[config.mk]
export PLATFORM = asap7
export DESIGN_NAME = writeback_unit
export DESIGN_NICKNAME = d
export VERILOG_FILES = /design/src/rtl/writeback_unit.sv
export SDC_FILE = /design/constraint.sdc
export NUM_CORES = 1
export LEC_CHECK = 0
export BUFFER_PORTS_ARGS = -buffer_cell BUFx2_ASAP7_75t_R
export CELL_PAD_IN_SITES_DETAIL_PLACEMENT = 0
export CELL_PAD_IN_SITES_GLOBAL_PLACEMENT = 1
export CORE_ASPECT_RATIO = 1.75
export CORE_UTILIZATION = 48
export CORNER = WC
export DETAILED_ROUTE_END_ITERATION = 8
export MAX_ROUTING_LAYER = M5
export PLACE_DENSITY = 0.83
export SETUP_SLACK_MARGIN = 5.0
export SLEW_MARGIN = 5
export SYNTH_ARGS = -nofsm -noshare
export SYNTH_HDL_FRONTEND = slang
export SYNTH_SLANG_ARGS = --single-unit
[constraint.sdc]
# times in ps, capacitances in fF
create_clock -name clk -period 740 [get_ports clk]
set_input_delay 37 -clock clk [delete_from_list [all_inputs] [get_ports clk]]
set_output_delay 37 -clock clk [all_outputs]
set_load 1 [all_outputs]
[src/rtl/writeback_unit.sv]
// Writeback stage: a 2-entry result buffer feeding the register file write port,
// plus a per-register outstanding-write scoreboard that decode queries for hazards.
module writeback_unit #(
  parameter int DATA_W = 16,
  parameter int ADDR_W = 5,
  parameter int DEPTH  = 2
) (
  input  logic              clk,
  input  logic              rst,
  input  logic              wb_valid,
  output logic              wb_ready,
  input  logic              wb_reg_write,
  input  logic [ADDR_W-1:0] wb_dest,
  input  logic [DATA_W-1:0] wb_data,
  input  logic              rf_ready,
  output logic              reg_write_en,
  output logic [ADDR_W-1:0] reg_write_dest,
  output logic [DATA_W-1:0] reg_write_data,
  input  logic              issue_valid,
  input  logic [ADDR_W-1:0] issue_dest,
  output logic              issue_ready,
  input  logic [ADDR_W-1:0] query_addr_1,
  input  logic [ADDR_W-1:0] query_addr_2,
  output logic              hazard_1,
  output logic              hazard_2
);

  localparam int NREG  = 1 << ADDR_W;
  localparam int PTR_W = (DEPTH > 1) ? $clog2(DEPTH) : 1;
  localparam int CNT_W = $clog2(DEPTH + 1);

  // Handshakes: a transfer happens on a rising edge where valid && ready are both
  // high; ready never depends on valid, and a non-transferring offer may change freely.
  logic [CNT_W-1:0]  count;
  logic [PTR_W-1:0]  wr_ptr;
  logic [PTR_W-1:0]  rd_ptr;
  logic [ADDR_W-1:0] fifo_dest [DEPTH];
  logic [DATA_W-1:0] fifo_data [DEPTH];

  logic [1:0]        cnt [NREG];
  logic [NREG-1:0]   inc_vec;
  logic [NREG-1:0]   dec_vec;

  logic accept;
  logic enq;
  logic retire;
  logic issue_inc;

  // Result buffer handshake and head presentation
  assign wb_ready       = (count < CNT_W'(DEPTH));
  assign accept         = wb_valid && wb_ready;
  assign enq            = accept && wb_reg_write && (wb_dest != '0);
  assign reg_write_en   = (count != '0);
  assign reg_write_dest = reg_write_en ? fifo_dest[rd_ptr] : '0;
  assign reg_write_data = reg_write_en ? fifo_data[rd_ptr] : '0;
  assign retire         = reg_write_en && rf_ready;

  // Scoreboard query ports
  assign issue_ready = !((issue_dest != '0) && (cnt[issue_dest] == 2'd3));
  assign issue_inc   = issue_valid && issue_ready && (issue_dest != '0);
  assign hazard_1    = (cnt[query_addr_1] != 2'd0);
  assign hazard_2    = (cnt[query_addr_2] != 2'd0);

  always_ff @(posedge clk) begin
    if (rst) begin
      count  <= '0;
      wr_ptr <= '0;
      rd_ptr <= '0;
    end else begin
      if (enq) begin
        wr_ptr <= wr_ptr + PTR_W'(1);
      end
      if (retire) begin
        rd_ptr <= rd_ptr + PTR_W'(1);
      end
      case ({enq, retire})
        2'b10:   count <= count + CNT_W'(1);
        2'b01:   count <= count - CNT_W'(1);
        default: count <= count;
      endcase
    end
  end

  // Payload storage needs no reset; validity is carried entirely by count.
  always_ff @(posedge clk) begin
    if (!rst && enq) begin
      fifo_dest[wr_ptr] <= wb_dest;
      fifo_data[wr_ptr] <= wb_data;
    end
  end

  always_comb begin
    inc_vec = '0;
    dec_vec = '0;
    if (issue_inc) begin
      inc_vec[issue_dest] = 1'b1;
    end
    if (retire) begin
      dec_vec[reg_write_dest] = 1'b1;
    end
  end

  // Same-edge issue and retire on one register cancel; a stray retire saturates at 0.
  always_ff @(posedge clk) begin
    if (rst) begin
      for (int i = 0; i < NREG; i++) begin
        cnt[i] <= 2'd0;
      end
    end else begin
      cnt[0] <= 2'd0;
      for (int i = 1; i < NREG; i++) begin
        if (inc_vec[i] && !dec_vec[i]) begin
          cnt[i] <= cnt[i] + 2'd1;
        end else if (dec_vec[i] && !inc_vec[i] && (cnt[i] != 2'd0)) begin
          cnt[i] <= cnt[i] - 2'd1;
        end
      end
    end
  end

endmodule

; ---- Yosys cells after proc, flatten, opt, wreduce, memory -nomap -nowiden
; Memories as Yosys holds them, arrays and structs flattened. A register that Yosys moved wholly into a read port is not among the register bits.
; Cells that the tools add are included.
[classes]
addsub = 66
order_cmp = 5
eq_ne = 3
mux = 298
bitwise = 63
n_reduce_logical = 204
[op_table]
columns = op, n
row1 = $mux 1, 228
row2 = $mux 2, 63
row3 = $logic_and 1x1->1, 103
row4 = $reduce_bool 2->1, 35
row5 = $add 2x1->2 const B, 32
row6 = $logic_not 1->1, 64
row7 = $mux 32, 2
row8 = $sub 2x1->2 const B, 32
row9 = $or 1x1->1, 63
row10 = $mux 16, 1
row11 = $lt 5x6->1 const B, 2
row12 = $demux 1 s5, 2
row13 = $ge 5x1->1 const B, 2
row14 = $reduce_bool 5->1, 2
row15 = $mux 5, 1
row16 = $eq 2x2->1 const B, 2
row17 = $pmux 2 s2, 1
row18 = $add 1x1->1 const B, 2
row19 = $eq 2x1->1 const B, 1
row20 = $lt 2x2->1 const B, 1
[word_totals]
register_bits = 4
ramBits = 106
in_bits = 42
memories = 3
[memory_table]
columns = memory, depth, word_bits, read_ports, rd_ports_with_merged_regs, write_ports, line_no
row1 = cnt, 32, 2, 34, 0, 32, 40  ; logic [1:0] cnt [NREG];
row2 = fifo_data, 2, 16, 1, 1, 1, 38  ; logic [DATA_W-1:0] fifo_data [DEPTH];
row3 = fifo_dest, 2, 5, 1, 1, 1, 37  ; logic [ADDR_W-1:0] fifo_dest [DEPTH];

; ---- Depth between registers and ports, before layout
; Gate-level depths: netlist of the first run.
; An unclocked memory read counts as a cell.
[logic_depth]
ltp_word = 15
ltp_mapped = 14
ltp_nobuf = 10

; ---- Least setup slack after synthesis of the first run
; OpenSTA, ideal clock, no wires.
[synth_path]
kind = register -> register
from = mem cnt[29][0]
to = mem cnt[17][1]
setup_ps = 30.0
t_arrival_ps = 602.6
t_required_ps = 710.0
setup_slack_ps = 107.3
path_stages_with_launch = 14
synth_period_minus_slack_ps = 632.7
cell_sequence = DFFHQNx1 -> BUFx2 -> NAND2x1 -> OA211x2 -> AO32x1 -> OR4x1 -> OR4x1 -> BUFx6f -> AO21x1 -> BUFx6f -> BUFx6f -> OA211x2 -> OR4x1 -> NAND2x1
[synth_lines]
columns = element, line_no
row1 = start: declaration, 40

==> results of run 1 <==
-- cell type report --
cell class	instances	area (µm²)
fillers	1417	117
well taps	154	4.49
multi-input cells	777	77.0
repair buffers	151	11.5
flip-flops and latches	109	31.8
inverters	89	3.95
clock buffers	16	2.42
-- per-stage QoR --
stage / utilization (%) / cells / total power, mW / hold slack, ps / setup slack (ps)
after floorplan: - / 1070 / 0.299 / 49.7 / 107
after global placement: 50.5 / 1234 / 0.316 / 77.1 / 38.6
after detailed placement: 50.5 / 1234 / 0.317 / 77.6 / 34.3
after CTS: 52.9 / 1296 / 0.412 / 8.18 / 43.0
after global routing: 52.9 / 1296 / 0.425 / 3.42 / 19.6
final: 52.9 / 1296 / 0.413 / 13.6 / 37.9
-- worst max-delay path, cell delays in order, from the launching register on --
cell	delay, ps
DFFHQNx1	109
INVx1	40
OA211x2	54
AO32x1	48
OR4x1	60
OR4x1	101
AOI211x1	83
BUFx2	62
AO21x1	42
AO211x2	44
AO32x1	36
-- cells in the mapped netlist, types with 14 or more instances --
cell type	n	area, µm²
INVx1	86	3.76
OA21x2	35	3.57
OR4x1	16	1.63
OR3x1	65	5.69
AND4x1	18	1.84
AO21x1	161	14.1
OR2x2	14	1.22
BUFx2	82	5.98
NOR2x1	71	6.21
AND3x1	63	5.51
DFFHQNx1	109	31.8
NAND2x1	107	9.36
AND2x2	50	4.37
OA211x2	71	8.28
AOI21x1	15	1.75
OAI21x1	24	2.80
-- how the worst max path moves through the flow --
stage,start,slack (ps),cells past startpoint,to
2_1_floorplan,cnt[29][0]$_SDFFCE_PP0P_,107,13,cnt[17][1]$_DFFE_PP_
3_3_place_gp,issue_dest[0],39,12,cnt[8][1]$_SDFFCE_PN0P_
3_5_place_dp,issue_dest[3],34,11,cnt[20][1]$_SDFFCE_PP0P_
4_1_cts,cnt[28][0]$_SDFFCE_PP0P_,43,10,cnt[20][1]$_SDFFCE_PP0P_
5_1_grt,cnt[28][0]$_SDFFCE_PP0P_,20,10,cnt[20][1]$_SDFFCE_PP0P_
6_report,cnt[28][0]$_SDFFCE_PP0P_,38,10,cnt[20][1]$_SDFFCE_PP0P_
-- metal layers --
| metal | part of all wire, % | GRT usage, % | up-vias | wire length (µm) |
|---|---|---|---|---|
| M1 | - | - | 3869 | - |
| M2 | 32 | 22.0 | 5551 | 1030 |
| M3 | 57 | 28.6 | 510 | 1820 |
| M4 | 7.3 | 2.24 | 72 | 230 |
| M5 | 3.1 | 3.70 | 0 | 98 |
| M6 | 0 | - | 0 | 0 |
| M7 | 0 | - | - | 0 |
-- sequential cells by signal, summed over array words and instances (netlist names), named ones only --
name	count
rd_ptr	1
cnt	62
wr_ptr	1
fifo_data	32
count	2
fifo_dest	10
-- logic make-up after synthesis --
logic type | after synthesis
AOI/OAI and AO/OA | 349
and+or+nand+nor | 415
DFF | 109
xor gates and xnor gates | 13
buffers and inverters | 184
-- power breakdown --
group	switching, mW	internal, mW
Clock	0.0472	0.0503
Combinational	0.0605	0.0626
Sequential	0.0185	0.172
Total	0.126	0.285
==> flow_metrics.env, run 1 <==
export IMPL_run_status="finished clean"
export IMPL_setup_tns_final_ps=0
export IMPL_post_drt_wl_per_cell_um=2.45
export IMPL_fraction_of_registers_with_async_set_or_reset_after_synthesis_pct=0
export IMPL_synthXorXnorAreaFrac_pct=1.73
export IMPL_hp_start="wb_data[11]"
export IMPL_cts_buffers_inserted=9
export IMPL_synth_seq_area_share_pct=26.4
export IMPL_dr_first_iter_drc_count=174
export IMPL_finalHoldViolations=0
export IMPL_die_y_um=23.0
export IMPL_clock_transition_at_path_regs_ps=49
export IMPL_grt_pass1_wl_mm=4.75
export IMPL_chipWidth_um=14.0
export IMPL_highest_ir_drop_seen_on_vdd_uv=1270
export IMPL_netlist_instances=1070
export IMPL_cts_hold_buffers=46
export IMPL_rsz0062_at_grt="no"
export IMPL_critPathRequiredTime_ps=824
export IMPL_die_area_um2=321
export IMPL_num_antenna_cells=0
export IMPL_min_period_ps=702
export IMPL_first_global_vias=9065
export IMPL_io_buffers=67
export IMPL_number_of_cells_upsized_or_downsized_after_cts=0
export IMPL_numClockSinks=109
export IMPL_mappedNetlistArea_um2=121
export IMPL_maximum_number_of_pins_on_one_net_before_global_route_repair=43
export IMPL_core_area_um2=248
export IMPL_most_common_layout_cells="AO21x1, BUFx2, DFFHQNx1"
export IMPL_drt_pre_antenna_iters=4
export IMPL_report_final_slew_viol_count=0
export IMPL_area_growth_pct=8.76
export IMPL_ff2ff_path_depth=10
export IMPL_floorplan_io_pins=68
export IMPL_insertion_delay_ps=105
export IMPL_critical_path_arrival_ps=786
export IMPL_num_rows=77
export IMPL_layout_worst_path_cycle_share_pct=94.9
export IMPL_power_leakage_nw=1630
export IMPL_num_vias=10002
export IMPL_cts_tree="built"
export IMPL_hpwl_mm=2.43
export IMPL_transition_time_of_the_tightest_slew_check_pin_ps=193
export IMPL_avgViaCountPerCell=7.72
export IMPL_holdPathEnd="fifo_data[0][11]$_DFFE_PP_"
export IMPL_synth_fp_nets=1112
export IMPL_clk_path_buf_depth=2
export IMPL_ctsRootBufferMaster="BUFx4"
export IMPL_synth_fa_ha_area_share_pct=0
export IMPL_global_route_usage_over_all_layers_pct=15.5
export IMPL_synth_seq_cells=109
export IMPL_final_layout_size_suffix_gt1_share_pct=31.8
export IMPL_dominant_combinational_cell_family_by_area_after_synthesis="simple AND/OR/NAND/NOR gates"
export IMPL_critical_path_reg2reg_startpoint="cnt[28][0]$_SDFFCE_PP0P_"
export IMPL_post_route_cell_area_um2=131
export IMPL_cts_htree_levels=3
export IMPL_antenna_left=0
export IMPL_routed_wirelength_mm=3.17
export IMPL_finalSetupViolCount=0
export IMPL_clock_fmax_mhz=1420
export IMPL_nNetsFinal=1179
export IMPL_crit_reg2reg_capture="cnt[20][1]$_SDFFCE_PP0P_"
export IMPL_syn_area_per_cell_um2=0.113
export IMPL_start_kind="register"
export IMPL_gp_routability_congestion=0.658
export IMPL_worst_clock_skew_ps=9.62
export IMPL_cts_setup_buffers=0
export IMPL_cp_max_fo=9
export IMPL_max_cap_viol_count=0
export IMPL_start_util_pct=48.6
export IMPL_synth_cell_types=38
export IMPL_grt_overflow=0
export IMPL_holdPathStages=4
export IMPL_regToRegSetupSlack_ps=38
export IMPL_hold_path_class="in -> reg"
export IMPL_synthFlopType="DFFHQNx1"
export IMPL_power_density_cell_area_mw_per_mm2=3150
export IMPL_crit_path_class="reg -> reg"
export IMPL_synth_compound_gate_area_share_pct=31.0
export IMPL_mostFrequentLayoutCell="AO21x1"
export IMPL_detailed_place_area_um2=125
export IMPL_synth_simple_gate_area_share_pct=31.1
export IMPL_detailed_route_drc_error_count=0
export IMPL_maxSlewHeadroom_pct=39.8
export IMPL_endpoint_kind="register"
export IMPL_yosysWarnings=1
Note: power is estimated with default switching activity, not from simulation.
==> run 2: changes to the inputs <==
Settings changed: CTS_BUF_LIST from default to BUFx16f_ASAP7_75t_R.
==> run 2 against run 1 <==
- design area is 0.63% lower
- wire length is 0.63% lower
- setup slack better by 4.2 ps
- fmax is 0.60% higher
- sequential power hardly changed
- register-to-register slack better by 4 ps
- combinational power hardly changed
- sequential cell count stayed put
- die area stayed put
- final cell count is 2.3% lower
- sequential share of layout area is 0.15 points higher
==> flow_metrics.env, run 2 (synthesis gave the netlist of run 1 again) <==
export IMPL_most_common_layout_cells="AO21x1, BUFx2, DFFHQNx1"
export IMPL_avgViaCountPerCell=7.75
export IMPL_hold_slack_ps=4.57
export IMPL_critPathRequiredTime_ps=802
export IMPL_numClockSinks=109
export IMPL_internal_power_uw=316
export IMPL_rsz0062_at_grt="no"
export IMPL_ctsRootBufferMaster="BUFx16f"
export IMPL_holdPathStages=2
export IMPL_crit_path_class="reg -> reg"
export IMPL_min_period_ps=698
export IMPL_report_final_slew_viol_count=0
export IMPL_totalPowerFinal_uw=450
export IMPL_final_util_pct=52.5
export IMPL_cp_max_fo=20
export IMPL_first_global_vias=8898
export IMPL_clock_transition_at_path_regs_ps=21
export IMPL_gp_routability_congestion=0.658
export IMPL_p_switching_uw=133
export IMPL_reg_top3="cnt x62, fifo_data x32, fifo_dest x10"
export IMPL_share_comb_of_total_power_pct=27.1
export IMPL_num_antenna_cells=0
export IMPL_start_kind="register"
export IMPL_insertion_delay_ps=71
export IMPL_clk_path_buf_depth=2
export IMPL_floorplan_io_pins=68
export IMPL_antenna_left=0
export IMPL_maxSlewHeadroom_pct=39.8
export IMPL_num_vias=9815
export IMPL_hold_path_class="in -> reg"
export IMPL_power_share_clock_pct=30.0
export IMPL_nNetsFinal=1149
export IMPL_cts_htree_levels=3
export IMPL_mostFrequentLayoutCell="AO21x1"
export IMPL_place_inst=1234
export IMPL_critical_path_arrival_ps=760
export IMPL_maximum_number_of_pins_on_one_net_before_global_route_repair=43
export IMPL_max_cap_viol_count=0
export IMPL_die_area_um2=321
export IMPL_power_density_cell_area_mw_per_mm2=3450
export IMPL_global_route_usage_over_all_layers_pct=15.5
export IMPL_holdPathEnd="fifo_dest[0][1]$_DFFE_PP_"
export IMPL_critical_path_reg2reg_startpoint="cnt[20][1]$_SDFFCE_PP0P_"
export IMPL_regToRegSetupSlack_ps=42
export IMPL_drt_pre_antenna_iters=4
export IMPL_grt_pass1_wl_mm=4.73
export IMPL_power_leakage_nw=1640
export IMPL_clock_fmax_mhz=1430
export IMPL_highest_ir_drop_seen_on_vdd_uv=1220
export IMPL_num_rows=77
export IMPL_netSwitchingFraction_pct=29.4
export IMPL_routed_wirelength_mm=3.15
export IMPL_chipWidth_um=14.0
export IMPL_layout_worst_path_cycle_share_pct=94.3
export IMPL_detailed_place_area_um2=125
export IMPL_final_layout_size_suffix_gt1_share_pct=29.7
export IMPL_worst_clock_skew_ps=6.32
export IMPL_transition_time_of_the_tightest_slew_check_pin_ps=193
export IMPL_dr_first_iter_drc_count=170
export IMPL_fin_cells=1266
export IMPL_hpwl_mm=2.43
export IMPL_finalSetupViolCount=0
export IMPL_post_route_cell_area_um2=130
export IMPL_post_drt_wl_per_cell_um=2.49
export IMPL_finalHoldViolations=0
export IMPL_die_y_um=23.0
export IMPL_start_util_pct=48.6
export IMPL_cts_tree="built"
export IMPL_cts_buffers_inserted=9
export IMPL_run_status="finished clean"
export IMPL_detailedPlace_worstSlack_ps=34.3
export IMPL_grt_overflow=0
export IMPL_setup_tns_final_ps=0
export IMPL_detailed_route_drc_error_count=0
export IMPL_filler_cell_count=1428
export IMPL_hp_start="wb_dest[1]"
export IMPL_ff2ff_path_depth=10
export IMPL_postLayoutSetupSlackWorst_ps=42.1
export IMPL_area_growth_pct=8.07
export IMPL_largest_reg_flops=62
export IMPL_io_buffers=67
export IMPL_largest_register="cnt"
export IMPL_crit_reg2reg_capture="cnt[1][1]$_SDFFCE_PN0P_"
export IMPL_seq_power_share_pct=42.9
export IMPL_endpoint_kind="register"
export IMPL_core_area_um2=248
-- run 2: timing repair --
item | CTS | global route
hold buffers | 16 | 0
setup buffers | 0 | 0
gates resized for setup | 0 | 0
endpoints found under the hold margin | 32 | 0
-- run 2: final cells by class --
type,instances,area (µm²),area share (%)
Clock inverter,5,0.248,0.190
Timing Repair Buffer,121,9.32,7.15
Multi-Input combinational cell,777,77.0,59.1
Tap cell,154,4.49,3.44
Sequential cell,109,31.8,24.4
Clock buffer,11,3.53,2.71
Inverter,89,3.95,3.03
-- run 2: layer usage --
metal	GRT usage (%)	wire length, µm
M5	4.14	109
M7	-	0
M4	2.22	227
M3	28.2	1780
M6	-	0
M2	22.3	1030
-- run 2: critical path: stages (launching register included) --
cell	delay (ps)
DFFHQNx1	102
INVx1	54
OA211x2	59
OA21x2	39
OR4x1	51
OR4x1	102
AO21x1	52
BUFx3	54
OR4x1	74
OA211x2	59
OA21x2	38
-- run 2: worst max-delay path by stage --
stage	slack, ps	start	depth (start not counted)	endpoint
final	42	cnt[20][1]$_SDFFCE_PP0P_	10	cnt[1][1]$_SDFFCE_PN0P_
after global routing	25	cnt[20][1]$_SDFFCE_PP0P_	10	cnt[1][1]$_SDFFCE_PN0P_
after CTS	46	cnt[28][0]$_SDFFCE_PP0P_	10	cnt[9][1]$_SDFFCE_PN0P_
after detailed placement	34	issue_dest[3]	11	cnt[20][1]$_SDFFCE_PP0P_
after global placement	39	issue_dest[0]	12	cnt[8][1]$_SDFFCE_PN0P_
after floorplan	107	cnt[29][0]$_SDFFCE_PP0P_	13	cnt[17][1]$_DFFE_PP_
-- run 2: power groups by stage --
stage               registers, mW  clock network [mW]  logic (mW)
CTS                         0.193               0.136       0.122
global placement            0.197                   0       0.120
global route                0.194               0.140       0.128
floorplan                   0.193                   0       0.106
finish                      0.193               0.135       0.122
detailed placement          0.197                   0       0.120
==> run 3: changes to the inputs <==
==> constraint.sdc (replaced) <==
# times in ps, capacitances in fF
create_clock -name clk -period 740 [get_ports clk]
set_input_delay 111 -clock clk [delete_from_list [all_inputs] [get_ports clk]]
set_output_delay 111 -clock clk [all_outputs]
set_load 2 [all_outputs]
==> run 3 against run 2 <==
- largest power group unchanged
- die area stayed put
- combinational power about the same
- sequential power about the same
- first-iteration DRC count is 16% lower
- register-to-register slack better by 21 ps
- clock power fell by 9%
- clock-buffer cell count fell by 2
- clock skew grew 0.48 ps
- hold slack gained 70 ps
- highest routed layer unchanged
==> flow_metrics.env, run 3 (synthesis gave the netlist of run 1 again) <==
export IMPL_worst_clock_skew_ps=6.80
export IMPL_cts_setup_buffers=0
export IMPL_post_drt_wl_per_cell_um=2.47
export IMPL_grt_pass1_wl_mm=4.66
export IMPL_io_buffers=67
export IMPL_start_kind="register"
export IMPL_number_of_cells_upsized_or_downsized_after_cts=0
export IMPL_filler_cell_count=1396
export IMPL_path_delay_family="simple AND/OR/NAND/NOR gates"
export IMPL_floorplan_io_pins=68
export IMPL_endpoint_kind="primary output"
export IMPL_worst_path_max_delay_cell="DFFHQNx1"
export IMPL_num_antenna_cells=0
export IMPL_routed_wirelength_mm=3.10
export IMPL_final_layout_size_suffix_gt1_share_pct=29.0
export IMPL_combined_buffer_and_inverter_count_along_the_critical_path=3
export IMPL_regToRegSetupSlack_ps=63
export IMPL_clk_path_buf_depth=2
export IMPL_power_density_cell_area_mw_per_mm2=3410
export IMPL_highest_ir_drop_seen_on_vdd_uv=1260
export IMPL_report_final_slew_viol_count=0
export IMPL_start_util_pct=48.6
export IMPL_avgViaCountPerCell=7.70
export IMPL_run_status="finished clean"
export IMPL_cp_slowest_stage_delay_ps=108
export IMPL_die_y_um=23.0
export IMPL_antenna_left=0
export IMPL_cts_buffers_inserted=9
export IMPL_largest_reg_flops=62
export IMPL_global_route_usage_over_all_layers_pct=15.3
export IMPL_rsz0062_at_grt="no"
export IMPL_critPathRequiredTime_ps=629
export IMPL_nNetsFinal=1136
export IMPL_largest_register="cnt"
export IMPL_final_util_pct=52.0
export IMPL_maxSlewHeadroom_pct=31.9
export IMPL_mostFrequentLayoutCell="AO21x1"
export IMPL_timing_critical_path_cells="INVx1, OA21x2, AO33x2, OR4x1, OR4x1, BUFx2, NAND2x1, BUFx2"
export IMPL_cts_hold_buffers=0
export IMPL_cts_htree_levels=3
export IMPL_clock_fmax_mhz=1440
export IMPL_crit_path_class="reg -> out"
export IMPL_cts_tree="built"
export IMPL_numClockSinks=109
export IMPL_finalHoldViolations=0
export IMPL_die_area_um2=321
export IMPL_totalPowerFinal_uw=439
export IMPL_min_period_ps=693
export IMPL_num_rows=77
export IMPL_clock_transition_at_path_regs_ps=21
export IMPL_chipWidth_um=14.0
export IMPL_finalSetupViolCount=0
export IMPL_reg_top3="cnt x62, fifo_data x32, fifo_dest x10"
export IMPL_setup_tns_final_ps=0
export IMPL_ff2ff_path_depth=10
export IMPL_worstSetupPathDepth=8
export IMPL_cp_max_fo=6
export IMPL_grt_overflow=0
export IMPL_max_cap_viol_count=0
export IMPL_ctsRootBufferMaster="BUFx16f"
export IMPL_core_area_um2=248
export IMPL_drt_pre_antenna_iters=4
export IMPL_transition_time_of_the_tightest_slew_check_pin_ps=218
export IMPL_gp_routability_congestion=0.675
export IMPL_insertion_delay_ps=71
export IMPL_num_vias=9652
export IMPL_hold_path_class="in -> reg"
export IMPL_critical_path_arrival_ps=582
export IMPL_detailed_route_drc_error_count=0
export IMPL_power_leakage_nw=1610
export IMPL_most_common_layout_cells="AO21x1, DFFHQNx1, NAND2x1"
export IMPL_layout_worst_path_cycle_share_pct=93.7
export IMPL_dr_first_iter_drc_count=142
export IMPL_maximum_number_of_pins_on_one_net_before_global_route_repair=43
export IMPL_holdPathStages=2
export IMPL_area_growth_pct=6.87
export IMPL_hpwl_mm=2.39
export IMPL_first_global_vias=8742
## run 3: per-layer routing
metal | share of wire (%) | vias up | global-route usage [%] | wire length [µm]
M7 | 0 | - | - | 0
M6 | 0 | 0 | - | 0
M5 | 3.5 | 0 | 3.84 | 109
M4 | 8.0 | 63 | 2.69 | 249
M3 | 56 | 485 | 27.7 | 1750
M2 | 32 | 5321 | 21.9 | 990
M1 | - | 3783 | - | -
## run 3: area by class of cell
cell class / instances / area (µm²) / area share [%]
Multi-Input combinational cell: 777 / 77.0 / 59.8
Sequential cell: 109 / 31.8 / 24.7
Timing Repair Buffer: 108 / 8.30 / 6.44
Tap cell: 154 / 4.49 / 3.48
Inverter: 89 / 3.95 / 3.07
Clock buffer: 9 / 2.89 / 2.24
Clock inverter: 7 / 0.452 / 0.351
## run 3: power by group
group / switching [mW] / total [mW] / internal [mW]
Sequential: 0.0190 / 0.193 / 0.174
Combinational: 0.0607 / 0.123 / 0.0609
Clock: 0.0553 / 0.123 / 0.0677
Total: 0.135 / 0.439 / 0.303
## run 3: final timing paths
path	start	endpoint
setup / recovery	cnt[2][0]$_SDFFCE_PN0P_	issue_ready
hold / removal	wb_data[8]	fifo_data[0][8]$_DFFE_PP_
setup reg to reg	cnt[2][0]$_SDFFCE_PN0P_	cnt[12][1]$_SDFFCE_PN0P_
hold reg to reg	fifo_dest[1][2]$_DFFE_PP_	fifo_dest[1][2]$_DFFE_PP_
## run 3: per-stage QoR
step	cell area (µm²)	instances	setup WS, ps	hold slack (ps)
final	129	1253	46.7	74.3
after global routing	129	1253	32.1	72.3
after CTS	129	1253	48.4	71.7
after detailed placement	126	1237	22.4	106
after global placement	126	1237	25.0	106
after floorplan	121	1070	75.0	102
